===== config.mk =====
export PLATFORM = asap7
export DESIGN_NAME = pkt_capture
export DESIGN_NICKNAME = d
export VERILOG_FILES = /design/src/rtl/pkt_capture.sv
export SDC_FILE = /design/constraint.sdc
export NUM_CORES = 1
export LEC_CHECK = 0
export BUFFER_PORTS_ARGS = -buffer_cell BUFx2_ASAP7_75t_R
export CAP_MARGIN = 15
export CELL_PAD_IN_SITES_DETAIL_PLACEMENT = 1
export CELL_PAD_IN_SITES_GLOBAL_PLACEMENT = 1
export CORE_UTILIZATION = 49
export CORNER = TC
export DETAILED_ROUTE_END_ITERATION = 8
export HOLD_SLACK_MARGIN = 6.0
export MAX_ROUTING_LAYER = M5
export PLACE_DENSITY = 0.95
export SLEW_MARGIN = 20
export SYNTH_ARGS = -nofsm -noshare
export SYNTH_HDL_FRONTEND = slang
export SYNTH_SLANG_ARGS = --single-unit

===== constraint.sdc =====
# times in ps, capacitances in fF
create_clock -name clk -period 1409 [get_ports clk]
set_clock_uncertainty 20 [all_clocks]
set_input_delay 0 -clock clk [delete_from_list [all_inputs] [get_ports clk]]
set_output_delay 0 -clock clk [all_outputs]
set_load 3 [all_outputs]

===== src/rtl/pkt_capture.sv =====
// pkt_capture: Avalon-ST packet sink. Admitted packets are streamed into the
// packet FIFO with zero latency and described to a ring-buffer write controller.
// Optional feature: define PKT_CAPTURE_RUNT_PAD_EN to pad runts to 64 bytes.
module pkt_capture #(
    parameter logic [31:0] BUF_BASE      = 32'h0000_0000,
    parameter logic [31:0] BUF_SIZE      = 32'h0010_0000,
    parameter int unsigned MAX_PKT_BYTES = 1518,
    parameter int unsigned FIFO_DEPTH    = 512
) (
    input  logic        clk,
    input  logic        reset,
    input  logic        st_valid,
    output logic        st_ready,
    input  logic [31:0] st_data,
    input  logic        st_sop,
    input  logic        st_eop,
    input  logic [1:0]  st_empty,
    output logic        fifo_wr,
    output logic [31:0] fifo_data,
    input  logic [8:0]  fifo_usedw,
    output logic        wr_ctrl,
    output logic [31:0] control,
    output logic [31:0] pkt_begin,
    output logic [31:0] pkt_end,
    output logic [31:0] write_address,
    input  logic        wr_ctrl_rdy,
    output logic [15:0] drop_count
);
    localparam int unsigned MaxWords   = (MAX_PKT_BYTES + 3) / 4;
    localparam int unsigned AdmitLimit = FIFO_DEPTH - MaxWords;
    localparam logic [16:0] MaxLen     = 17'(MAX_PKT_BYTES);
    localparam logic [32:0] MaxSlot    = 33'((MAX_PKT_BYTES + 16 + 63) / 64 * 64);
    localparam logic [32:0] RingEnd    = {1'b0, BUF_BASE} + {1'b0, BUF_SIZE};

    typedef enum logic [2:0] {
        StIdle, StCapture, StDrop, StLaunch, StWaitDone, StPad
    } state_t;

    state_t      state;
    logic [15:0] len_q, words_q, seq_q;
    logic        trunc_q, frame_q, pad_q, pend_drop_q;
    logic [31:0] byte_cnt_q, begin_q;

    logic [2:0]  beat_bytes;
    logic        in_idle, admit, cap_wr, busy, drop_inc, pend_nxt;
    logic [15:0] cur_len, cur_words, nlen, nwords, fin_len, ld_len;
    logic [16:0] sum;
    logic        over, ntrunc, nframe, fin_pad, need_zero, eop_done, go_pad, go_launch;
    logic        ld_trunc, ld_frame, ld_pad;
    logic [31:0] ld_begin;
    logic [32:0] slot, next_addr;

    // Beat accounting, admission and descriptor next-values
    always_comb begin
        beat_bytes = st_eop ? 3'd4 - {1'b0, st_empty} : 3'd4;
        in_idle    = (state == StIdle);
        busy       = (state == StPad) || (state == StLaunch) || (state == StWaitDone);
        admit      = in_idle && st_valid && st_sop && (32'(fifo_usedw) <= AdmitLimit);
        // A beat is stored only while it still holds bytes below the truncation limit
        cap_wr     = (state == StCapture) && st_valid && ({1'b0, len_q} < MaxLen);
        cur_len    = in_idle ? 16'd0 : len_q;
        cur_words  = in_idle ? 16'd0 : words_q;
        sum        = {1'b0, cur_len} + {14'b0, beat_bytes};
        over       = sum > MaxLen;
        nlen       = over ? MaxLen[15:0] : sum[15:0];
        ntrunc     = (!in_idle && trunc_q) || over;
        nframe     = (!in_idle && frame_q) || ((state == StCapture) && st_sop);
        nwords     = cur_words + {15'b0, admit || cap_wr};
        eop_done   = st_valid && st_eop && (admit || (state == StCapture));
`ifdef PKT_CAPTURE_RUNT_PAD_EN
        fin_pad    = st_eop && (nlen < 16'd64);
        need_zero  = fin_pad && (nwords < 16'd16);
`else
        fin_pad    = 1'b0;
        need_zero  = 1'b0;
`endif
        fin_len    = fin_pad ? 16'd64 : nlen;
        go_pad     = eop_done && need_zero;
        go_launch  = (eop_done && !need_zero) || ((state == StPad) && (words_q == 16'd15));
        // Leaving PAD, the finished packet lives in the registers
        ld_len     = (state == StPad) ? len_q   : fin_len;
        ld_trunc   = (state == StPad) ? trunc_q : ntrunc;
        ld_frame   = (state == StPad) ? frame_q : nframe;
        ld_pad     = (state == StPad) ? pad_q   : fin_pad;
        ld_begin   = in_idle ? byte_cnt_q : begin_q;
        drop_inc   = st_valid && st_sop && ((in_idle && !admit) || busy);
        // A sop seen while busy marks a packet to discard once the controller is done
        pend_nxt   = pend_drop_q;
        if (busy && st_valid && st_sop) begin
            pend_nxt = !st_eop;
        end else if (busy && st_valid && st_eop) begin
            pend_nxt = 1'b0;
        end
        slot       = ({17'b0, len_q} + 33'd79) & ~33'd63;
        next_addr  = {1'b0, write_address} + slot;
    end

    // FIFO write side: admitted beats pass straight through, PAD writes zeros
    always_comb begin
        st_ready  = 1'b1;
        fifo_wr   = !reset && (admit || cap_wr || (state == StPad));
        fifo_data = (state == StPad) ? 32'd0 : st_data;
    end

    // Capture FSM with registered descriptor outputs
    always_ff @(posedge clk) begin
        if (reset) begin
            state         <= StIdle;
            len_q         <= '0;
            words_q       <= '0;
            seq_q         <= '0;
            trunc_q       <= 1'b0;
            frame_q       <= 1'b0;
            pad_q         <= 1'b0;
            pend_drop_q   <= 1'b0;
            byte_cnt_q    <= '0;
            begin_q       <= '0;
            wr_ctrl       <= 1'b0;
            control       <= '0;
            pkt_begin     <= '0;
            pkt_end       <= '0;
            write_address <= BUF_BASE;
            drop_count    <= '0;
        end else begin
            wr_ctrl <= go_launch;
            if (st_valid) begin
                byte_cnt_q <= byte_cnt_q + 32'(beat_bytes);
            end
            if (drop_inc && (drop_count != 16'hFFFF)) begin
                drop_count <= drop_count + 16'd1;
            end
            if (busy) begin
                pend_drop_q <= pend_nxt;
            end
            if (admit || ((state == StCapture) && st_valid)) begin
                len_q   <= fin_len;
                words_q <= nwords;
                trunc_q <= ntrunc;
                frame_q <= nframe;
                pad_q   <= fin_pad;
            end
            if (admit) begin
                begin_q <= byte_cnt_q;
            end
            if (state == StPad) begin
                words_q <= words_q + 16'd1;
            end
            if (go_launch) begin
                control   <= {seq_q, 12'b0, ld_frame, ld_pad, ld_trunc, 1'b1};
                pkt_begin <= ld_begin;
                pkt_end   <= ld_begin + 32'(ld_len);
                seq_q     <= seq_q + 16'd1;
            end
            if (go_launch) begin
                state <= StLaunch;
            end else if (go_pad) begin
                state <= StPad;
            end else begin
                case (state)
                    StIdle: begin
                        if (admit) begin
                            state <= StCapture;
                        end else if (st_valid && st_sop && !st_eop) begin
                            state <= StDrop;
                        end
                    end
                    StCapture: ;
                    StDrop: begin
                        if (st_valid && st_eop) begin
                            state <= StIdle;
                        end
                    end
                    StLaunch: state <= StWaitDone;
                    StWaitDone: begin
                        if (wr_ctrl_rdy) begin
                            state       <= pend_nxt ? StDrop : StIdle;
                            pend_drop_q <= 1'b0;
                            write_address <= (next_addr + MaxSlot > RingEnd) ? BUF_BASE
                                                                              : next_addr[31:0];
                        end
                    end
                    StPad: ;
                    default: state <= StIdle;
                endcase
            end
        end
    end

endmodule


==> results.toml, run 1 <==
[outcome]
status = "finished clean"

[global_route]
grt_pass1_wl_um = 7270
grt_pass1_vias = 14400
grt_max_degree = 87
track_usage = 0.146
grt.overflow.total = 0

[timing]
timing.fmax_mhz = 1260
finalSetupViolations = 0
relSlewSlack = 0.204
worst_slack_ps = 616
setup_tns_ps = 0
hold_violations = 0
maxSlewViolCount = 0
tightest_slew_ps = 255
fin_crit_ps = 793
fin_crit_sh = 0.563
rsz0062_at_grt = "false"

[cts]
clk_pin_slew_ps = 16
cts_root_buffer = "BUFx4"
cts_setup_buffers = 0
cts_buffer_depth = 3
clock_latency_ps = 107
clkSinkCount = 227
numCtsBuffers = 28
ctsHtreeMaxLevel = 1
cts_hold_buf = 54
ctsResizeCount = 0
cts_tree = "built"

[power_and_ir_drop]
pwr-share-clk = 0.289
internal_power_uw = 385
vdd_drop_max_uv = 822
p_switching_uw = 182
netSwitchingFraction = 0.321
p_seq_frac = 0.383
p_total_uw = 568
power.density_nw_per_um2 = 2580
p_leak_nw = 217
power_frac_comb = 0.328

[worst_hold_path]
hold_start = "reset"
hold_path.class = "input port to flip-flop"

[synth]
ys_seq_area_frac = 0.336
async_flop_share = 0
syn_avg_cell_area_um2 = 0.121
ys_warn_count = 1
synth_ff_type = "DFFHQNx1"
syn_area_um2 = 197
synth_seq_cells = 227
synthCells = 1624
netlist-cell-type-count = 44

[routing]
route.detailed.drc = 0
initialDrtViolationCount = 316
antenna_left = 0
first_pass_iters = 4
dr_total_vias = 14800
wl_per_cell_um = 2.35
postRouteWirelength_um = 4660
routed_via_density = 7.49

[die]
die_area_um2 = 486
io_pins = 228
die_h_um = 22.1
rows = 73
die_x_um = 22.1
coreArea_um2 = 394
start_util = 0.500

[place]
io_buffers = 195
dp_slack_ps = 616
place_congestion = 0.612
dp_hpwl_um = 3230
dp.cells = 1876

[cells_and_area]
fillCellCount = 2846
stdcell_count = 1980
n_antenna_cell = 0
final_common_cell = "BUFx2"
post-route-util = 0.558
regArea_um2 = 66.2
final_cell_mix = "BUFx2 (257), DFFHQNx1 (227), INVx1 (203)"
num-nets-final = 1868
multi_input_area_um2 = 112
drive_gt1_frac = 0.409
area_growth_pct = 11.4

[worst_setup_path]
worstPathMaxFanout = 52
cp.arrival_ps = 864
cp-start-kind = "flip-flop"
cp-startpoint = "state[1]$_SDFFE_PP0P_"
crit_required_ps = 1480
path_class = "flip-flop to flip-flop"
cp-end-kind = "flip-flop"
timing.rr.start = "state[1]$_SDFFE_PP0P_"

[job]
maxCapViolCount = 0
[final timing paths]
path / end / slack, ps / cells after the start
min: wr_ctrl$_SDFF_PP0_ / 14 / 7
max reg2reg: pkt_end[28]$_SDFFE_PP0P_ / 616 / 16
min reg2reg: drop_count[15]$_SDFFE_PP0P_ / 39 / 1
max: pkt_end[28]$_SDFFE_PP0P_ / 616 / 16
[final cells by class]
class | instances | share of cell area
clock inverter | 1 | 0.00159
tap | 146 | 0.0194
clock buffer | 49 | 0.0325
multi-input combinational | 1063 | 0.511
timing repair buffer | 258 | 0.0868
tie | 32 | 0.00637
sequential | 227 | 0.301
inverter | 204 | 0.0408
[power groups by stage]
stage | clock network, mW | registers (mW) | logic, mW
after floorplan | 0 | 0.220 | 0.160
after global placement | 0 | 0.224 | 0.178
after detailed placement | 0 | 0.224 | 0.181
after CTS | 0.165 | 0.218 | 0.185
after global routing | 0.172 | 0.218 | 0.194
final | 0.164 | 0.218 | 0.186
[Yosys cell counts (2+ instances only)]
cell      number  area (um^2)
NAND3x1        9         1.44
MAJx2         13         1.71
NAND2x1      108         9.45
BUFx3          9        0.787
AO32x1         7        0.816
AO21x1       105         9.19
AOI211x1      13         2.27
FAx1           5         1.02
AOI21x1       18         2.10
OR4x1         33         3.37
XOR2x2        18         2.89
AND4x1        13         1.33
AND2x2       118         10.3
OA21x2        81         8.27
OR3x1         87         7.61
AND3x1        74         6.47
AO211x2        2        0.467
OA31x2         9         1.97
AND2x4         2        0.292
OAI22x1        3        0.437
OA211x2       80         9.33
BUFx2        117         8.53
DFFHQNx1     227         66.2
AO31x2         3        0.700
OR2x2         48         4.20
INVx1        204         8.92
AND5x1         6        0.700
NOR2x1        67         5.86
AO221x1       11         1.60
XNOR2x2       64         10.3
AND3x2         2        0.204
OAI21x1       35         4.08
OR5x1          7        0.816
AO22x1        16         2.10
[sequential cells by signal, indices dropped and copies added, names as in the netlist, 11 cells and up]
register and count:
begin_q 32, byte_cnt_q 32, control 19, drop_count 16, len_q 11, pkt_begin 32
pkt_end 32, seq_q 16, words_q 16, write_address 14
[metrics by stage]
step                instance area [um^2]  hold WS [ps]
global route                         220          9.34
global placement                     208          32.6
finish                               220          14.1
detailed placement                   208          32.9
floorplan                            198          1.52
CTS                                  220          6.82
[critical path, stage by stage (launching register included)]
cell and delay [ps]:
DFFHQNx1 88, AND3x2 119, OR2x2 54, OA21x2 34
OR3x1 29, XOR2x2 35, OR5x1 63, AO32x1 43
INVx1 17, FAx1 25, MAJx2 34, MAJx2 31
OA211x2 42, OA31x2 36, OR4x1 43, XOR2x2 35
OA211x2 25
[per-layer routing]
metal / routed length (um) / global-route usage
M4: 432 / 0.0281
M2: 1740 / 0.250
M3: 2320 / 0.237
M7: 0 / -
M5: 167 / 0.0281
M6: 0 / -
[logic make-up after synthesis]
logic type	Yosys count	share of synthesized area
and+or+nand+nor	575	0.265
other	2	0.000444
xor gates and xnor gates	83	0.0676
DFF	227	0.336
AOI/OAI and AO/OA	387	0.223
buffers and inverters	332	0.0939
adders and majority gates	18	0.0138
Note: power is estimated with default switching activity, not from simulation.
==> run 2, diff against run 1 <==
--- a/config.mk
+++ b/config.mk
@@ -5,16 +5,17 @@
 export SDC_FILE = /design/constraint.sdc
 export NUM_CORES = 1
 export LEC_CHECK = 0
+export ABC_AREA = 1
 export BUFFER_PORTS_ARGS = -buffer_cell BUFx2_ASAP7_75t_R
 export CAP_MARGIN = 15
 export CELL_PAD_IN_SITES_DETAIL_PLACEMENT = 1
 export CELL_PAD_IN_SITES_GLOBAL_PLACEMENT = 1
-export CORE_UTILIZATION = 49
+export CORE_UTILIZATION = 41
 export CORNER = TC
 export DETAILED_ROUTE_END_ITERATION = 8
 export HOLD_SLACK_MARGIN = 6.0
 export MAX_ROUTING_LAYER = M5
-export PLACE_DENSITY = 0.95
+export PLACE_DENSITY = 0.88
 export SLEW_MARGIN = 20
 export SYNTH_ARGS = -nofsm -noshare
 export SYNTH_HDL_FRONTEND = slang
==> constraint.sdc (replaced) <==
# times in ps, capacitances in fF
create_clock -name clk -period 690 [get_ports clk]
set_clock_uncertainty 20 [all_clocks]
set_input_delay 0 -clock clk [delete_from_list [all_inputs] [get_ports clk]]
set_output_delay 0 -clock clk [all_outputs]
set_load 3 [all_outputs]
==> run 2 against run 1 <==
  * Wire length increased by 7.3%
  * Utilization fell by 9.8 points
  * Hold slack got worse by 6.7 ps
  * Combinational power grew 120%
  * Non-clock buffer count decreased by 10
  * Sequential share of layout area fell by 1.8 points
  * Sequential cell count unchanged
  * Count of clock-buffer cells in the layout shrank 30
  * Largest power group unchanged
==> results.toml, run 2 <==
[cells_and_area]
drive_gt1_frac = 0.299
multi_input_area_um2 = 123
finalInstanceArea_um2 = 233
area_growth_pct = 10.5
final_common_cell = "INVx1"
post-route-util = 0.460
fillCellCount = 3486
stdcell_count = 2206
final_cell_mix = "INVx1 (311), DFFHQNx1 (226), BUFx2 (226)"
num-nets-final = 2089
n_antenna_cell = 0
regArea_um2 = 66.2

[cts]
cts_tree = "built"
ctsHtreeMaxLevel = 1
clk_pin_slew_ps = 22
clock_latency_ps = 86
numCtsBuffers = 15
clkSinkCount = 227
cts_buffer_depth = 3
cts_root_buffer = "BUFx8"

[synth]
synth_area_leaders = "DFFHQNx1 (31%), INVx1 (6.5%), AND2x2 (6.1%)"
synth_ff_type = "DFFHQNx1"
netlist-cell-type-count = 42
yosysMostFrequentCell = "INVx1"
netlist.area_leader.share = 0.313
syn_area_um2 = 211
synth_seq_cells = 227
yosys-top-cells-count = "INVx1 (312), DFFHQNx1 (227), AND2x2 (147), NAND2x1 (141), NOR2x1 (138)"
syn_avg_cell_area_um2 = 0.114
ys_warn_count = 1
synthCells = 1849
ys_seq_area_frac = 0.313
yosysTopAreaCell = "DFFHQNx1"
async_flop_share = 0

[routing]
dr_total_vias = 15900
initialDrtViolationCount = 278
route.detailed.drc = 0
postRouteWirelength_um = 5000
routed_via_density = 7.19
first_pass_iters = 4
antenna_left = 0
wl_per_cell_um = 2.27

[global_route]
grt.overflow.total = 0
track_usage = 0.125
grt_pass1_wl_um = 7830
grt_pass1_vias = 15800
grt_max_degree = 87

[die]
io_pins = 228
start_util = 0.416
coreArea_um2 = 507
die_area_um2 = 610
die_h_um = 24.7
die_x_um = 24.7
rows = 83

[place]
dp_slack_ps = 24.3
post_dp_cell_area_um2 = 225
place_congestion = 0.660
dp_hpwl_um = 3760
io_buffers = 195
dp.cells = 2147

[timing]
relSlewSlack = 0.355
tightest_slew_ps = 207
maxSlewViolCount = 0
finalSetupViolations = 0
worst_slack_ps = 22.6
hold_violations = 0
rsz0062_at_grt = "false"
fin_crit_ps = 667
timing.fmax_mhz = 1500
setup_tns_ps = 0
fin_crit_sh = 0.967
timing.hold.ws_ps = 7.40

[worst_setup_path]
cp-start-kind = "flip-flop"
path_class = "flip-flop to flip-flop"
crit_required_ps = 744
worstPathMaxFanout = 11
rrSetupSlack_ps = 23
cp-end-kind = "flip-flop"
cp.arrival_ps = 721

[job]
maxCapViolCount = 0

[worst_hold_path]
hold_path.class = "input port to flip-flop"

[power_and_ir_drop]
vdd_drop_max_uv = 2460
p_total_mw = 1.17
p_leak_nw = 225
power.density_nw_per_um2 = 5000

[outcome]
status = "finished clean"
-- run 2: cell count changes after synthesis, moves of 43 or more --
cell / change
OR2x2: -43
AOI21x1: +87
OAI21x1: +54
OA211x2: -73
INVx1: +108
XNOR2x2: -58
NOR2x1: +71
-- run 2: worst paths after layout --
kind / start / end / cells past startpoint
worst max-delay path: state[1]$_SDFFE_PP0P_ / pkt_end[27]$_SDFFE_PP0P_ / 23
worst max register to register: state[1]$_SDFFE_PP0P_ / pkt_end[27]$_SDFFE_PP0P_ / 23
worst min-delay path: fifo_usedw[7] / seq_q[1]$_SDFFE_PP0P_ / 7
worst min register to register: pkt_begin[25]$_SDFFE_PP0P_ / pkt_begin[25]$_SDFFE_PP0P_ / 1
-- run 2: final cells by class --
class                      count  share of cell area
clock buffer                  19              0.0211
clock inverter                 3             0.00225
inverter                     319              0.0603
multi-input combinational   1192               0.526
sequential                   227               0.284
tap                          166              0.0208
tie                           32             0.00600
timing repair buffer         248              0.0794
-- run 2: report_power, final --
group / internal, mW / switching, mW
sequential: 0.429 / 0.0245
combinational: 0.151 / 0.267
clock: 0.152 / 0.145
total: 0.731 / 0.436
-- run 2: logic make-up (layout without fill, tap and decap cells) --
family / after synthesis / in the layout / share of synthesized area
and+or+nand+nor: 651 / 651 / 0.286
AOI/OAI and AO/OA: 487 / 487 / 0.253
buffers and inverters: 428 / 589 / 0.105
DFF: 227 / 227 / 0.313
xor gates and xnor gates: 48 / 48 / 0.0365
adders and majority gates: 6 / 6 / 0.00545
other: 2 / 32 / 0.000414
-- run 2: timing repair --
action | 4_1_cts | 5_1_grt
resized for setup | 0 | 1
setup buffers | 0 | 6
hold endpoints to repair | 47 | 0
hold buffers | 31 | 0
endpoints found under the setup margin | 0 | 20
-- run 2: per-layer routing --
layer | vias to the layer above | global-route usage | wire length, um
M4 | 130 | 0.0197 | 438
M6 | 0 | - | 0
M2 | 8679 | 0.221 | 1930
M3 | 789 | 0.206 | 2500
M7 | - | - | 0
M5 | 0 | 0.0173 | 125
M1 | 6270 | - | -
-- run 2: critical path, cell delays in order, from the launching register on --
cell and delay [ps]:
DFFHQNx1 82, NAND3x2 50, NAND3x1 28, FAx1 30, INVx1 22, NOR2x1 17
OAI21x1 15, AOI21x1 18, XOR2x2 33, NAND3x1 20, NOR2x1 18, AOI21x1 22
BUFx3 32, OAI21x1 16, AOI21x1 28, XOR2x2 42, NAND2x2 19, INVx2 12
AOI21x1 27, AOI21x1 24, NOR2x1 26, NOR2x1 22, AOI21x1 18, OAI21x1 12
==> run 3, diff against run 2 <==
--- a/config.mk
+++ b/config.mk
@@ -8,10 +8,11 @@
 export ABC_AREA = 1
 export BUFFER_PORTS_ARGS = -buffer_cell BUFx2_ASAP7_75t_R
 export CAP_MARGIN = 15
-export CELL_PAD_IN_SITES_DETAIL_PLACEMENT = 1
+export CELL_PAD_IN_SITES_DETAIL_PLACEMENT = 0
 export CELL_PAD_IN_SITES_GLOBAL_PLACEMENT = 1
 export CORE_UTILIZATION = 41
 export CORNER = TC
+export CTS_BUF_LIST = BUFx16f_ASAP7_75t_R
 export DETAILED_ROUTE_END_ITERATION = 8
 export HOLD_SLACK_MARGIN = 6.0
 export MAX_ROUTING_LAYER = M5
==> run 3 against run 2 <==
  * Sequential power about the same
  * Count of clock-buffer cells in the layout is 3 lower
  * Sequential share of layout area about the same
  * Clock power up 5%
  * First-iteration DRC count decreased by 12%
  * Via count down 1.9%
  * Global-route usage down 1.2 points
  * Critical endpoint unchanged
==> results.toml, run 3 (same netlist as run 2, synthesis figures left out) <==
[outcome]
status = "finished clean"

[cts]
cts_buffer_depth = 3
cts_root_buffer = "BUFx16f"
cts_tree = "built"
clk_pin_slew_ps = 18
ctsHtreeMaxLevel = 1
clkSinkCount = 227
numCtsBuffers = 15
clock_latency_ps = 70

[die]
die_x_um = 24.7
io_pins = 228
coreArea_um2 = 507
die_area_um2 = 610
rows = 83
die_h_um = 24.7
start_util = 0.416

[place]
place_congestion = 0.660
dp_slack_ps = 29.7
io_buffers = 195
dp_hpwl_um = 3410

[routing]
route.detailed.drc = 0
dr_total_vias = 15600
antenna_left = 0
initialDrtViolationCount = 244
routed_via_density = 7.07
postRouteWirelength_um = 4540
first_pass_iters = 4
wl_per_cell_um = 2.06

[power_and_ir_drop]
power.density_nw_per_um2 = 5040
p_leak_nw = 225
vdd_drop_max_uv = 2580

[timing]
worst_slack_ps = 33.3
rsz0062_at_grt = "false"
hold_violations = 0
tightest_slew_ps = 214
timing.fmax_mhz = 1520
maxSlewViolCount = 0
setup_tns_ps = 0
fin_crit_ps = 657
finalSetupViolations = 0
relSlewSlack = 0.331
fin_crit_sh = 0.952

[global_route]
grt.overflow.total = 0
use_m2 = 0.210
busiest_layer = "M2"
track_usage = 0.114
grt_util_m3 = 0.177
grt_pass1_vias = 14600
grt_max_degree = 87
gr-usage-m4 = 0.0201
grt_pass1_wl_um = 7150

[worst_setup_path]
crit_buf_inv = 3
crit_required_ps = 730
cp.arrival_ps = 696
rrSetupSlack_ps = 33
crit_family = "compound AO/OA/AOI/OAI gates"
cpPeakStageDelay_ps = 83
cp-start-kind = "flip-flop"
worstReg2RegEnd = "pkt_end[27]$_SDFFE_PP0P_"
path_class = "flip-flop to flip-flop"
timing.rr.start = "state[0]$_SDFFE_PP0P_"
cp-end-kind = "flip-flop"
worstPathMaxFanout = 7
cp_slowest_cell = "DFFHQNx1"
path_common_cell = "AOI21x1"
reg2reg_depth = 23
path_cells = "NAND2x2 > OAI21x1 > FAx1 > INVx1 > NOR2x1 > OAI21x1 > AOI21x1 > XOR2x2 > NAND3x1 > NOR2x1 > AOI21x1 > BUFx3 > OAI21x1 > AOI21x1 > XOR2x2 > NAND2x2 > INVx2 > AOI21x1 > AOI21x1 > NOR2x1 > NOR2x1 > AOI21x1 > OAI21x1"

[worst_hold_path]
worstHoldEndpoint = "control[3]$_SDFFE_PP0P_"
hold_start = "st_sop"
hold_path.class = "input port to flip-flop"
hold_path_depth = 6

[cells_and_area]
drive_gt1_frac = 0.295
num-nets-final = 2082
final_common_cell = "INVx1"
area_growth_pct = 10.5
final_cell_mix = "INVx1 (314), DFFHQNx1 (227), BUFx2 (221)"
n_antenna_cell = 0

[job]
maxCapViolCount = 0
-- run 3: changes by cell type in the layout (fill, tap and decap cells not counted), sizes merged --
cell and change:
INV +6, BUF -10
-- run 3: worst max path at each step --
| stage | start | to | cells after the start |
|---|---|---|---|
| 2_1_floorplan | state[1]$_SDFFE_PP0P_ | pkt_end[12]$_SDFFE_PP0P_ | 22 |
| 3_3_place_gp | state[0]$_SDFFE_PP0P_ | pkt_end[12]$_SDFFE_PP0P_ | 22 |
| 3_5_place_dp | state[0]$_SDFFE_PP0P_ | pkt_end[12]$_SDFFE_PP0P_ | 22 |
| 4_1_cts | state[0]$_SDFFE_PP0P_ | pkt_end[27]$_SDFFE_PP0P_ | 23 |
| 5_1_grt | state[2]$_SDFFE_PP0P_ | pkt_end[12]$_SDFFE_PP0P_ | 23 |
| 6_report | state[0]$_SDFFE_PP0P_ | pkt_end[27]$_SDFFE_PP0P_ | 23 |
-- run 3: cell type report --
cell class	instances	area [um^2]
clock buffers	16	5.13
clock inverters	9	0.831
fillers	2534	274
inverters	319	14.1
multi-input cells	1192	123
flip-flops and latches	227	66.2
well taps	166	4.84
tie cells	32	1.40
repair buffers	241	18.0
-- run 3: tightest hold or removal path, cell delays in order --
cell,delay (ps)
BUFx2,15
BUFx2,20
BUFx2,20
AO32x1,23
BUFx2,19
AO22x1,20
-- run 3: report_power, final --
part | switching, mW | internal (mW) | leakage (nW)
Sequential | 0.0239 | 0.429 | 49.8
Combinational | 0.261 | 0.149 | 166
Clock | 0.146 | 0.165 | 8.88
Total | 0.432 | 0.743 | 225
-- run 3: timing repair --
item | 4_1_cts | 5_1_grt
setup buffers | 0 | 4
endpoints found under the setup margin | 0 | 11
resized for setup | 0 | 0
hold endpoints to repair | 41 | 0
hold buffers | 26 | 0
-- run 3: metrics by stage --
step	hold slack [ps]	cells	total power, mW	utilization	cell area [um^2]
2_1_floorplan	1.52	1879	0.818	-	212
3_3_place_gp	28.9	2147	0.861	0.444	225
3_5_place_dp	30.7	2147	0.864	0.444	225
4_1_cts	10.8	2198	1.17	0.459	233
5_1_grt	16.5	2202	1.21	0.460	233
6_report	14.1	2202	1.18	0.460	233
-- run 3: per-layer routing --
metal  wire, um  part of all wire
M2         1870              0.41
M3         2160              0.48
M4          388             0.086
M5          120             0.026
M6            0                 0
M7            0                 0
